<file path="src/rtl/cmp_share_arbiter.sv">
`default_nettype none
// ============================================================================
// Module   : cmp_share_arbiter
// Brief    : One shared 32-bit compare unit (A-B) arbitrated among NUM_REQ
//            requesters; fixed 3-cycle transaction ending in a one-hot done.
//            Define CMP_ARB_FIXED_PRIO_EN for fixed lowest-index priority.
// Revision : 1.0 - initial release
// ============================================================================
module cmp_share_arbiter #(
    parameter int NUM_REQ = 4,
    parameter int IDX_W   = 2
) (
    input  logic                   clock,
    input  logic                   reset,
    input  logic [NUM_REQ-1:0]     req,
    input  logic [32*NUM_REQ-1:0]  operand_a_flat,
    input  logic [32*NUM_REQ-1:0]  operand_b_flat,
    output logic [NUM_REQ-1:0]     grant,
    output logic [NUM_REQ-1:0]     done,
    output logic                   isEqual,
    output logic                   isLessThan,
    output logic                   isGreaterThan,
    output logic                   busy
);

    typedef enum logic [1:0] {
        ST_IDLE    = 2'd0,
        ST_LATCH   = 2'd1,
        ST_COMPARE = 2'd2,
        ST_DONE    = 2'd3
    } state_t;

    state_t             state_q, state_d;
    logic [NUM_REQ-1:0] grant_q, grant_d;
    logic [31:0]        op_a_q, op_a_d;
    logic [31:0]        op_b_q, op_b_d;
    logic [31:0]        diff;
    logic               eq_q, eq_d;
    logic               lt_q, lt_d;
    logic               gt_q, gt_d;
    logic [IDX_W-1:0]   win_idx;
    logic               win_found;

`ifdef CMP_ARB_FIXED_PRIO_EN
    always_comb begin
        win_idx   = '0;
        win_found = 1'b0;
        for (int k = 0; k < NUM_REQ; k++) begin
            if (!win_found && req[k]) begin
                win_found = 1'b1;
                win_idx   = IDX_W'(k);
            end
        end
    end
`else
    logic [IDX_W-1:0] rr_ptr_q, rr_ptr_d;
    logic [31:0]      cand;

    // Search begins just past the previous winner and wraps modulo NUM_REQ.
    always_comb begin
        win_idx   = '0;
        win_found = 1'b0;
        cand      = '0;
        for (int k = 1; k <= NUM_REQ; k++) begin
            cand = 32'(rr_ptr_q) + 32'(k);
            if (cand >= 32'(NUM_REQ)) begin
                cand = cand - 32'(NUM_REQ);
            end
            if (!win_found && req[cand[IDX_W-1:0]]) begin
                win_found = 1'b1;
                win_idx   = cand[IDX_W-1:0];
            end
        end
    end
`endif

    // Wrapped difference; the sign bit alone defines less-than (no overflow fix).
    assign diff = op_a_q + ~op_b_q + 32'd1;

    always_comb begin
        state_d = state_q;
        grant_d = grant_q;
        op_a_d  = op_a_q;
        op_b_d  = op_b_q;
        eq_d    = eq_q;
        lt_d    = lt_q;
        gt_d    = gt_q;
`ifndef CMP_ARB_FIXED_PRIO_EN
        rr_ptr_d = rr_ptr_q;
`endif
        case (state_q)
            ST_IDLE: begin
                if (win_found) begin
                    grant_d = NUM_REQ'(1) << win_idx;
                    op_a_d  = operand_a_flat[{win_idx, 5'b0} +: 32];
                    op_b_d  = operand_b_flat[{win_idx, 5'b0} +: 32];
`ifndef CMP_ARB_FIXED_PRIO_EN
                    rr_ptr_d = win_idx;
`endif
                    state_d = ST_LATCH;
                end
            end
            ST_LATCH: begin
                state_d = ST_COMPARE;
            end
            ST_COMPARE: begin
                eq_d    = (diff == 32'd0);
                lt_d    = diff[31];
                gt_d    = (diff != 32'd0) & ~diff[31];
                state_d = ST_DONE;
            end
            ST_DONE: begin
                grant_d = '0;
                state_d = ST_IDLE;
            end
            default: begin
                state_d = ST_IDLE;
            end
        endcase
    end

    always_ff @(posedge clock) begin
        if (reset) begin
            state_q <= ST_IDLE;
            grant_q <= '0;
            op_a_q  <= '0;
            op_b_q  <= '0;
            eq_q    <= 1'b0;
            lt_q    <= 1'b0;
            gt_q    <= 1'b0;
`ifndef CMP_ARB_FIXED_PRIO_EN
            rr_ptr_q <= IDX_W'(NUM_REQ - 1);
`endif
        end else begin
            state_q <= state_d;
            grant_q <= grant_d;
            op_a_q  <= op_a_d;
            op_b_q  <= op_b_d;
            eq_q    <= eq_d;
            lt_q    <= lt_d;
            gt_q    <= gt_d;
`ifndef CMP_ARB_FIXED_PRIO_EN
            rr_ptr_q <= rr_ptr_d;
`endif
        end
    end

    assign grant         = grant_q;
    assign done          = (state_q == ST_DONE) ? grant_q : '0;
    assign busy          = (state_q != ST_IDLE);
    assign isEqual       = eq_q;
    assign isLessThan    = lt_q;
    assign isGreaterThan = gt_q;

endmodule
`default_nettype wire

</file>
<file path="config.mk">
export PLATFORM = ihp-sg13g2
export DESIGN_NAME = cmp_share_arbiter
export DESIGN_NICKNAME = d
export VERILOG_FILES = /design/src/rtl/cmp_share_arbiter.sv
export SDC_FILE = /design/constraint.sdc
export NUM_CORES = 1
export LEC_CHECK = 0
export BUFFER_PORTS_ARGS = -buffer_cell sg13g2_buf_2
export CORE_MARGIN = 30
export CORE_UTILIZATION = 29
export CTS_CLUSTER_SIZE = 7
export DETAILED_ROUTE_END_ITERATION = 6
export SLEW_MARGIN = 15
export SYNTH_ARGS = -nofsm -noshare
export SYNTH_HDL_FRONTEND = slang
export SYNTH_SLANG_ARGS = --single-unit
</file>
<file path="constraint.sdc">
create_clock -name clock -period 5.2 [get_ports clock]
set_input_delay 0.52 -clock clock [delete_from_list [all_inputs] [get_ports clock]]
set_output_delay 0.52 -clock clock [all_outputs]
set_load 0.01 [all_outputs]
</file>
==> summary.md, run 1 <==
| Metric | Value |
|---|---|
| Post-synthesis cell type count | `33` |
| I/O pin cnt | `274` |
| Startpoint Class | `flip-flop` |
| Clock-pin slew on the worst setup and hold paths | `0.03 ns` |
| Post-Route WL | `39300 µm` |
| Fmax | `388 MHz` |
| Setup tns final | `0 ns` |
| CTS resizes | `0` |
| R2r setup slk | `2.62 ns` |
| Req. time, crit path | `5.36 ns` |
| Slew @ Worst Pin | `0.472 ns` |
| Main combinational cell family by area after synthesis | `simple AND/OR/NAND/NOR gates` |
| Relative slew slack | `81.2%` |
| Detailed-route DRC error count | `0` |
| RSZ-0062 raised after global routing | `no` |
| Die Height | `271 µm` |
| Pins over their fanout limit | `1` |
| Well Taps | `0` |
| Die width | `271 µm` |
| HP Class | `flip-flop to flip-flop` |
| Max IR drop VDD | `3540 µV` |
| First DRT Iteration DRCs | `381` |
| Top cells by count, synth | `118 x a21oi_1, 105 x nand2_1, 84 x nor2_1` |
| Critical Path Slowest Stage Cell | `o21ai_1` |
| Pleak | `1780 nW` |
| Hold Buf Count CTS | `0` |
| Final Hold Fails | `0` |
| Crit path capture type | `flip-flop` |
| Min-Delay Endpoint | `isGreaterThan$_SDFFE_PP0P_` |
| ANT nets after route | `0` |
| Top Family by Delay on Critical Path | `simple AND/OR/NAND/NOR gates` |
| Antenna violations before repair | `0` |
| Ant diodes | `0` |
| Largest fanout on the critical path | `7` |
| Max H-tree Level | `4` |
| Post-CTS Setup Inserts | `0` |
| Status | `finished with violations` |
| Final HPWL DP | `33900 µm` |
| Final layout net count | `1495` |
| Vias in the first global route | `7830` |
| Compound-cell area share of the yosys netlist | `16.6%` |
| Sum of buffers and inverters on the critical path | `0` |
| Max Cap Violations | `0` |
| Die Footprint | `73300 µm²` |
| Count leader, synth | `a21oi_1` |
| Reg-to-Reg End | `isEqual$_SDFFE_PP0P_` |
| CTS tree | `done` |
| First-pass GRT wire length | `56600 µm` |
| Reg2Reg Launch Point | `op_a_q[9]$_SDFFE_PP0P_` |
| Largest net degree at the start of global routing | `17` |
| Final GP Congestion | `0.602` |
| Wire per inst | `31.8 µm` |
| Max Root-Sink Buffers | `2` |
| Worst path max stage delay | `0.34 ns` |
| GRT Total Usage | `6.91%` |
| Synth warn | `1` |
| Clock Latency Late Sink | `0.30 ns` |
| Min cycle time layout | `2.58 ns` |
| DR vias/cell | `6.04` |
| Hold_sp | `isGreaterThan$_SDFFE_PP0P_` |
| CTS root buf | `buf_8` |
| Vias after detailed routing | `7465` |
| Share of the synthesized area in the top cell type | `28.5%` |
| Initial Utilization | `29.5%` |
| CTS Sinks | `75` |
| Seq/Total Area, Yosys | `28.5%` |
| CP arrival | `2.74 ns` |
| Final setup violation count | `0` |
| Total grt overflow | `0` |
| WS Path Type | `flip-flop to flip-flop` |
| Hold depth | `2` |
| Slew Viols, Final | `0` |
| Fill cells | `2852` |
| Reg2Reg Depth | `11` |
| Final Util | `37.8%` |
| CTS Buf Count | `17` |
| Largest cells by area after synthesis | `dfrbpq_1 29%, mux4_1 19%, a21oi_1 8.3%` |
| Flops & latches, synth | `75` |
| Layout cell share with drive strength beyond 1 | `23.8%` |
| Worst Skew | `0.00659 ns` |
| Critical path cell sequence | `xnor2_1 > nor2b_1 > nand4_1 > or2_1 > o21ai_1 > a221oi_1 > nor4_2 > nand4_1 > nor4_1 > nand3b_1 > a21oi_1` |
| Ys flop type | `dfrbpq_1` |
| Core ar. | `43700 µm²` |
| Multiplexer area fraction after synthesis | `19.9%` |
| Avg Cell Area, Syn | `14.5 µm²` |
| Synth-to-layout area growth | `28.2%` |
| Period utilization | `49.6%` |
| Post-synthesis xor/xnor area fraction | `2.71%` |
| # rows | `55` |
| Port Buffers | `273` |
| Routed Metal4 length | `900 µm` |
| DR pass1 iterations | `4` |
| Pwr/cell area | `153 nW/µm²` |
| Synth Cell Area | `12900 µm²` |
| Mapped Cells | `885` |
| Simple-gate share of the synthesized area | `26.6%` |
| Wl on Metal2 | `20300 µm` |
| Metal3 routed WL | `18000 µm` |
| Area leader, netlist | `dfrbpq_1` |
| CP most frequent cell | `nand4_1` |
| Failing checks | `max-fanout violations` |
metrics by stage:
step | hold slack (ns) | cell area [µm²] | cells | worst slack [ns] | total power [mW]
after floorplan | 0.283 | 13400 | 959 | 3.23 | 1.61
after global placement | 0.293 | 15700 | 1214 | 2.51 | 1.84
after detailed placement | 0.303 | 15700 | 1214 | 2.48 | 1.84
after CTS | 0.314 | 16500 | 1236 | 2.72 | 2.53
after global routing | 0.328 | 16500 | 1236 | 2.50 | 2.65
final | 0.307 | 16500 | 1236 | 2.62 | 2.52
layer usage:
metal / part of all wire [%] / vias to the layer above / global-route usage [%]
Metal1: - / 3922 / -
Metal2: 52 / 3404 / 16.6
Metal4: 2.3 / 2 / 0
Metal5: 0.11 / - / 0
Metal3: 46 / 137 / 11.5
worst register-to-register path, stage delays in order (launching register included):
cell and delay (ns):
dfrbpq_1 0.23, xnor2_1 0.24, nor2b_1 0.16, nand4_1 0.20
or2_1 0.17, o21ai_1 0.34, a221oi_1 0.22, nor4_2 0.19
nand4_1 0.23, nor4_1 0.24, nand3b_1 0.13, a21oi_1 0.10
cell families after synthesis:
kind of cell	after synthesis
AND/OR/NAND/NOR	397
AO/OA/AOI/OAI	214
buffers and inverters	103
flip-flops	75
multiplexers	71
XOR/XNOR	24
other	1
placed cells by master (no fill, tap or decap), types with 17 or more instances in the layout:
master	n
buf_2	273
a21oi_1	118
nand2_1	105
nor2_1	84
dfrbpq_1	75
tiehi	75
mux4_1	64
buf_1	54
nand2b_1	52
o21ai_1	47
nor2b_1	42
inv_1	36
a221oi_1	23
nor3_1	19
nand3_1	19
xnor2_1	17
layout make-up:
type / instances / area, µm² / share of cell area, %
tie: 75 / 544 / 3.30
clock inverter: 5 / 27.2 / 0.165
timing repair buffer: 327 / 2870 / 17.4
multi-input combinational: 706 / 8480 / 51.4
inverter: 31 / 169 / 1.02
clock buffer: 17 / 749 / 4.54
sequential: 75 / 3670 / 22.3
how the worst max path moves through the flow:
| stage | start | endpoint | slack [ns] | cells past startpoint |
|---|---|---|---|---|
| after global placement | req[1] | op_b_q[16]$_SDFFE_PP0P_ | 2.51 | 11 |
| after floorplan | req[1] | op_a_q[12]$_SDFFE_PP0P_ | 3.23 | 10 |
| after detailed placement | req[1] | op_b_q[16]$_SDFFE_PP0P_ | 2.48 | 11 |
| after CTS | op_a_q[9]$_SDFFE_PP0P_ | isEqual$_SDFFE_PP0P_ | 2.72 | 11 |
| final | op_a_q[9]$_SDFFE_PP0P_ | isEqual$_SDFFE_PP0P_ | 2.62 | 11 |
| after global routing | op_a_q[9]$_SDFFE_PP0P_ | isEqual$_SDFFE_PP0P_ | 2.50 | 11 |
flip-flops by register name, indices dropped and copies added, names as in the netlist:
name           flops
rr_ptr_q           2
isGreaterThan      1
isLessThan         1
op_a_q            32
grant              4
op_b_q            32
isEqual            1
state_q            2
power by group:
| group | total (mW) | internal [mW] | switching, mW |
|---|---|---|---|
| Combinational | 0.915 | 0.451 | 0.463 |
| Clock | 0.676 | 0.463 | 0.212 |
| Sequential | 0.930 | 0.871 | 0.0596 |
Note: power is estimated with default switching activity, not from simulation.
==> inputs of run 2 (changes only) <==
Clock period 5.2 ns to 2.3 ns, I/O delays scaled along.
==> summary.md, run 2 (synthesized netlist as in run 1, its figures left out) <==
| Metric | Value |
|---|---|
| Min cycle time layout | `2.15 ns (was 2.58 ns)` |
| GRT Total Usage | `6.96% (was 6.91%)` |
| Relative slew slack | `85.8% (was 81.2%)` |
| Crit path capture type | `flip-flop (unchanged)` |
| Req. time, crit path | `2.47 ns (was 5.36 ns)` |
| Pleak | `1760 nW (was 1780 nW)` |
| Pwr Total | `5.75 mW (was 2.52 mW)` |
| Ant diodes | `0 (unchanged)` |
| CP arrival | `2.33 ns (was 2.74 ns)` |
| Wire per inst | `31.3 µm (was 31.8 µm)` |
| CTS tree | `done (unchanged)` |
| Hold Buf Count CTS | `0 (unchanged)` |
| Initial Utilization | `29.5% (unchanged)` |
| Final layout net count | `1523 (was 1495)` |
| Largest net degree at the start of global routing | `17 (unchanged)` |
| Vias in the first global route | `7800 (was 7830)` |
| Max IR drop VDD | `6430 µV (was 3540 µV)` |
| Fmax | `464 MHz (was 388 MHz)` |
| Final Worst Setup Slack | `0.146 ns (was 2.62 ns)` |
| CTS Sinks | `75 (unchanged)` |
| Placed Area | `16000 µm² (was 15700 µm²)` |
| Post-Route WL | `39500 µm (was 39300 µm)` |
| Final Util | `38.4% (was 37.8%)` |
| CTS Buf Count | `17 (unchanged)` |
| Pwr/cell area | `343 nW/µm² (was 153 nW/µm²)` |
| # rows | `55 (unchanged)` |
| Clock-pin slew on the worst setup and hold paths | `0.03 ns (about the same)` |
| Clock Latency Late Sink | `0.30 ns (about the same)` |
| ANT nets after route | `0 (unchanged)` |
| Max H-tree Level | `4 (unchanged)` |
| Status | `finished with violations (unchanged)` |
| Vias after detailed routing | `7492 (was 7465)` |
| Final HPWL DP | `34500 µm (was 33900 µm)` |
| HP Class | `input pin to flip-flop (was flip-flop to flip-flop)` |
| Slew Viols, Final | `0 (unchanged)` |
| Total grt overflow | `0 (unchanged)` |
| First-pass GRT wire length | `57100 µm (was 56600 µm)` |
| Die Footprint | `73300 µm² (unchanged)` |
| DR vias/cell | `5.93 (was 6.04)` |
| Core ar. | `43700 µm² (unchanged)` |
| First DRT Iteration DRCs | `438 (was 381)` |
| Well Taps | `0 (unchanged)` |
| Die width | `271 µm (unchanged)` |
| Most frequent cells in the layout | `282 x buf_2, 118 x a21oi_1, 105 x nand2_1 (was 273 x buf_2, 118 x a21oi_1, 105 x nand2_1)` |
| Final Hold Fails | `0 (unchanged)` |
| Layout cell share with drive strength beyond 1 | `24.4% (was 23.8%)` |
| Worst Skew | `0.00488 ns (was 0.00659 ns)` |
| Largest fanout on the critical path | `3 (was 7)` |
| Pins over their fanout limit | `1 (unchanged)` |
| Detailed-route DRC error count | `0 (unchanged)` |
| Final setup violation count | `0 (unchanged)` |
| I/O pin cnt | `274 (unchanged)` |
| CTS root buf | `buf_8 (unchanged)` |
| Setup WS pre-CTS | `0.150 ns (was 2.48 ns)` |
| Synth-to-layout area growth | `30.4% (was 28.2%)` |
| Slew @ Worst Pin | `0.357 ns (was 0.472 ns)` |
| Max Cap Violations | `0 (unchanged)` |
| DR pass1 iterations | `4 (unchanged)` |
| Final instance area | `16800 µm² (was 16500 µm²)` |
| Fin cells | `1264 (was 1236)` |
| Port Buffers | `273 (unchanged)` |
| Commonest non-fill, non-tap cell in the layout | `buf_2 (unchanged)` |
| WS Path Type | `flip-flop to flip-flop (unchanged)` |
| Hold depth | `2 (unchanged)` |
| Period utilization | `93.6% (was 49.6%)` |
| Startpoint Class | `flip-flop (unchanged)` |
| Reg2Reg Depth | `12 (was 11)` |
| Max Root-Sink Buffers | `2 (unchanged)` |
| Antenna violations before repair | `0 (unchanged)` |
| Final GP Congestion | `0.608 (was 0.602)` |
| Failing checks | `max-fanout violations (unchanged)` |
| Die Height | `271 µm (unchanged)` |
| Placed Cells incl. Taps | `1238 (was 1214)` |
==> run 2: timing repair <==
item | CTS | global route
gates resized for setup | 0 | 1
setup endpoints to repair | 0 | 2
setup buffers | 0 | 4
==> run 2: layer usage <==
| metal | part of all wire, % | wire length (µm) | global-route usage [%] | vias up |
|---|---|---|---|---|
| Metal1 | - | - | - | 3980 |
| Metal2 | 52 | 20700 | 17.1 | 3330 |
| Metal3 | 44 | 17300 | 11.1 | 180 |
| Metal4 | 3.6 | 1440 | 0.318 | 2 |
| Metal5 | 0.086 | 34 | 0 | - |
==> run 2: path summary, 6_finish.rpt <==
| path | from | end | slack [ns] |
|---|---|---|---|
| min | reset | op_b_q[18]$_SDFFE_PP0P_ | 0.10 |
| max reg2reg | op_b_q[2]$_SDFFE_PP0P_ | isEqual$_SDFFE_PP0P_ | 0.15 |
| max | op_b_q[2]$_SDFFE_PP0P_ | isEqual$_SDFFE_PP0P_ | 0.15 |
| min reg2reg | isEqual$_SDFFE_PP0P_ | isEqual$_SDFFE_PP0P_ | 0.31 |
==> run 2: final cells by class <==
class                      count  area (µm²)
fill                        2839       26900
multi-input combinational    706        8480
sequential                    75        3670
timing repair buffer         355        3140
clock buffer                  17         749
tie                           75         544
inverter                      31         169
clock inverter                 5        27.2
==> run 2: per-stage QoR <==
| stage | setup TNS (ns) | hold slack (ns) |
|---|---|---|
| 2_1_floorplan | 0 | 0.283 |
| 6_report | 0 | 0.104 |
| 5_1_grt | -0.0151 | 0.0915 |
| 3_3_place_gp | 0 | 0.292 |
| 3_5_place_dp | 0 | 0.304 |
| 4_1_cts | 0 | 0.0916 |
==> run 2: critical path: stages, from the launching register on <==
cell and delay (ns):
dfrbpq_1 0.18, inv_1 0.06, a221oi_1 0.26, a221oi_1 0.16
or4_1 0.27, buf_2 0.11, a221oi_1 0.23, nor2_1 0.09
xnor2_1 0.12, nand4_1 0.16, nor4_1 0.19, nand3b_1 0.12
a21oi_1 0.09
==> run 2: power breakdown <==
| part | switching (mW) | internal, mW |
|---|---|---|
| clock network | 0.455 | 1.05 |
| logic | 1.09 | 1.06 |
| registers | 0.127 | 1.97 |
| total | 1.67 | 4.08 |
==> inputs of run 3 (changes only) <==
Settings changed: BUFFER_PORTS_ARGS -buffer_cell sg13g2_buf_2 to default, DONT_BUFFER_PORTS from default to 1, REMOVE_ABC_BUFFERS from default to 1.
==> summary.md, run 3 (synthesized netlist as in run 1, its figures left out) <==
| Metric | Value |
|---|---|
| Status | `finished with violations (unchanged)` |
| Failing checks | `negative hold slack, max-fanout violations (was max-fanout violations)` |
| First DRT Iteration DRCs | `243 (was 438)` |
| Pwr Total | `5.55 mW (was 5.75 mW)` |
| CTS tree | `done (unchanged)` |
| DR pass1 iterations | `4 (unchanged)` |
| Crit path capture type | `flip-flop (unchanged)` |
| Detailed-route DRC error count | `0 (unchanged)` |
| Die Height | `271 µm (unchanged)` |
| Hold depth | `1 (was 2)` |
| Worst Skew | `0.00458 ns (was 0.00488 ns)` |
| Layout cell share with drive strength beyond 1 | `4.86% (was 24.4%)` |
| Max H-tree Level | `4 (unchanged)` |
| Slew Viols, Final | `0 (unchanged)` |
| Pleak | `1910 nW (was 1760 nW)` |
| Ant diodes | `0 (unchanged)` |
| Fmax | `479 MHz (was 464 MHz)` |
| Max Root-Sink Buffers | `2 (unchanged)` |
| Pwr/cell area | `387 nW/µm² (was 343 nW/µm²)` |
| Pins over their fanout limit | `1 (unchanged)` |
| Wire per inst | `35.1 µm (was 31.3 µm)` |
| Core ar. | `43700 µm² (unchanged)` |
| Final layout net count | `1227 (was 1523)` |
| Hold_sp | `reset (unchanged)` |
| Reg-to-Reg End | `isGreaterThan$_SDFFE_PP0P_ (was isEqual$_SDFFE_PP0P_)` |
| Commonest non-fill, non-tap cell in the layout | `a21oi_1 (was buf_2)` |
| Vias after detailed routing | `6379 (was 7492)` |
| Max IR drop VDD | `4340 µV (was 6430 µV)` |
| Most frequent cells in the layout | `118 x a21oi_1, 105 x nand2_1, 84 x nor2_1 (was 282 x buf_2, 118 x a21oi_1, 105 x nand2_1)` |
| Reg2Reg Launch Point | `op_a_q[3]$_SDFFE_PP0P_ (was op_b_q[2]$_SDFFE_PP0P_)` |
| Largest net degree at the start of global routing | `76 (was 17)` |
| Total grt overflow | `0 (unchanged)` |
| Synth-to-layout area growth | `11.3% (was 30.4%)` |
| Well Taps | `0 (unchanged)` |
| Final GP Congestion | `0.594 (was 0.608)` |
| Slew @ Worst Pin | `0.741 ns (was 0.357 ns)` |
| # rows | `55 (unchanged)` |
| RSZ-0062 raised after global routing | `no` |
| Post-Route WL | `34000 µm (was 39500 µm)` |
| ANT nets after route | `0 (unchanged)` |
| CP arrival | `2.26 ns (was 2.33 ns)` |
| Die Footprint | `73300 µm² (unchanged)` |
| Die width | `271 µm (unchanged)` |
| Min cycle time layout | `2.09 ns (was 2.15 ns)` |
| CTS Sinks | `75 (unchanged)` |
| Port Buffers | `0 (was 273)` |
| I/O pin cnt | `274 (unchanged)` |
| Vias in the first global route | `6508 (was 7800)` |
| Antenna violations before repair | `0 (unchanged)` |
| Final setup violation count | `0 (unchanged)` |
| First-pass GRT wire length | `48700 µm (was 57100 µm)` |
| Reg2Reg Depth | `12 (unchanged)` |
| Req. time, crit path | `2.47 ns (about the same)` |
| WS Path Type | `flip-flop to flip-flop (unchanged)` |
| CTS Buf Count | `17 (unchanged)` |
| Final HPWL DP | `29200 µm (was 34500 µm)` |
| Relative slew slack | `70.5% (was 85.8%)` |
| GRT Total Usage | `5.95% (was 6.96%)` |
| CTS root buf | `buf_8 (unchanged)` |
| Fin cells | `968 (was 1264)` |
| Period utilization | `90.7% (was 93.6%)` |
| Largest fanout on the critical path | `7 (was 3)` |
| Startpoint Class | `flip-flop (unchanged)` |
| Fin Hold WS | `-0.00321 ns (was 0.104 ns)` |
| Max Cap Violations | `0 (unchanged)` |
| R2r setup slk | `0.21 ns (was 0.15 ns)` |
| DR vias/cell | `6.59 (was 5.93)` |
| Min-Delay Endpoint | `op_b_q[6]$_SDFFE_PP0P_ (was op_b_q[18]$_SDFFE_PP0P_)` |
| Initial Utilization | `29.5% (unchanged)` |
| Final Hold Fails | `6 (was 0)` |
| Clock-pin slew on the worst setup and hold paths | `0.03 ns (about the same)` |
| HP Class | `input pin to flip-flop (unchanged)` |
| Clock Latency Late Sink | `0.30 ns (about the same)` |
| Placed Cells incl. Taps | `940 (was 1238)` |
-- run 3: cell types whose count changed in the layout (fill, tap and decap cells not counted) --
cell	change
buf_2	-270
buf_16	+2
buf_4	+2
buf_1	-35
buf_8	+5
-- run 3: power by group --
part	switching [mW]	internal, mW
clock network	0.444	1.05
logic	0.990	0.979
registers	0.120	1.97
total	1.55	3.99
-- run 3: worst max-delay path by stage --
stage,start,end,depth (start not counted)
finish,op_a_q[3]$_SDFFE_PP0P_,isGreaterThan$_SDFFE_PP0P_,12
global route,op_b_q[20]$_SDFFE_PP0P_,isEqual$_SDFFE_PP0P_,11
CTS,op_a_q[11]$_SDFFE_PP0P_,isGreaterThan$_SDFFE_PP0P_,11
detailed placement,op_a_q[11]$_SDFFE_PP0P_,isGreaterThan$_SDFFE_PP0P_,11
global placement,op_b_q[11]$_SDFFE_PP0P_,isEqual$_SDFFE_PP0P_,11
floorplan,req[1],op_a_q[15]$_SDFFE_PP0P_,7
-- run 3: repair_timing --
item | 4_1_cts | 5_1_grt
hold buffers | 0 | 0
setup buffers | 0 | 6
gates resized for setup | 0 | 1
endpoints found under the setup margin | 0 | 2
hold endpoints to repair | 0 | 0
-- run 3: area by class of cell --
type                            instances  area (µm²)
Tie cell                               75         544
Fill cell                            2866       29400
Timing Repair Buffer                   59         679
Multi-Input combinational cell        706        8480
Clock inverter                          5        27.2
Clock buffer                           17         749
Sequential cell                        75        3670
Inverter                               31         169
-- run 3: routing by layer --
metal | wire length (µm) | vias up | global-route usage (%)
Metal2 | 17600 | 2868 | 14.4
Metal4 | 808 | 0 | 0.0765
Metal3 | 15600 | 129 | 9.84
Metal1 | - | 3382 | -
Metal5 | 0 | - | 0
-- run 3: critical path, stage by stage (launching register included) --
cell and delay [ns]:
dfrbpq_1 0.19, nor2b_1 0.10, a221oi_1 0.13, buf_1 0.14, a21o_1 0.19, a221oi_1 0.14, nor4_1 0.24, a22oi_1 0.14
a22oi_1 0.13, nand4_1 0.18, or4_1 0.21, o21ai_1 0.09, a21oi_1 0.07
-- run 3: per-stage QoR --
stage	worst slack [ns]	setup TNS (ns)	utilization, %	cell area, µm²
6_report	0.214	0	32.8	14300
5_1_grt	0.00572	0	32.8	14300
4_1_cts	0.102	0	32.7	14300
3_5_place_dp	0.117	0	30.9	13500
3_3_place_gp	0.190	0	30.9	13500
2_1_floorplan	-0.807	-55.10	-	12900
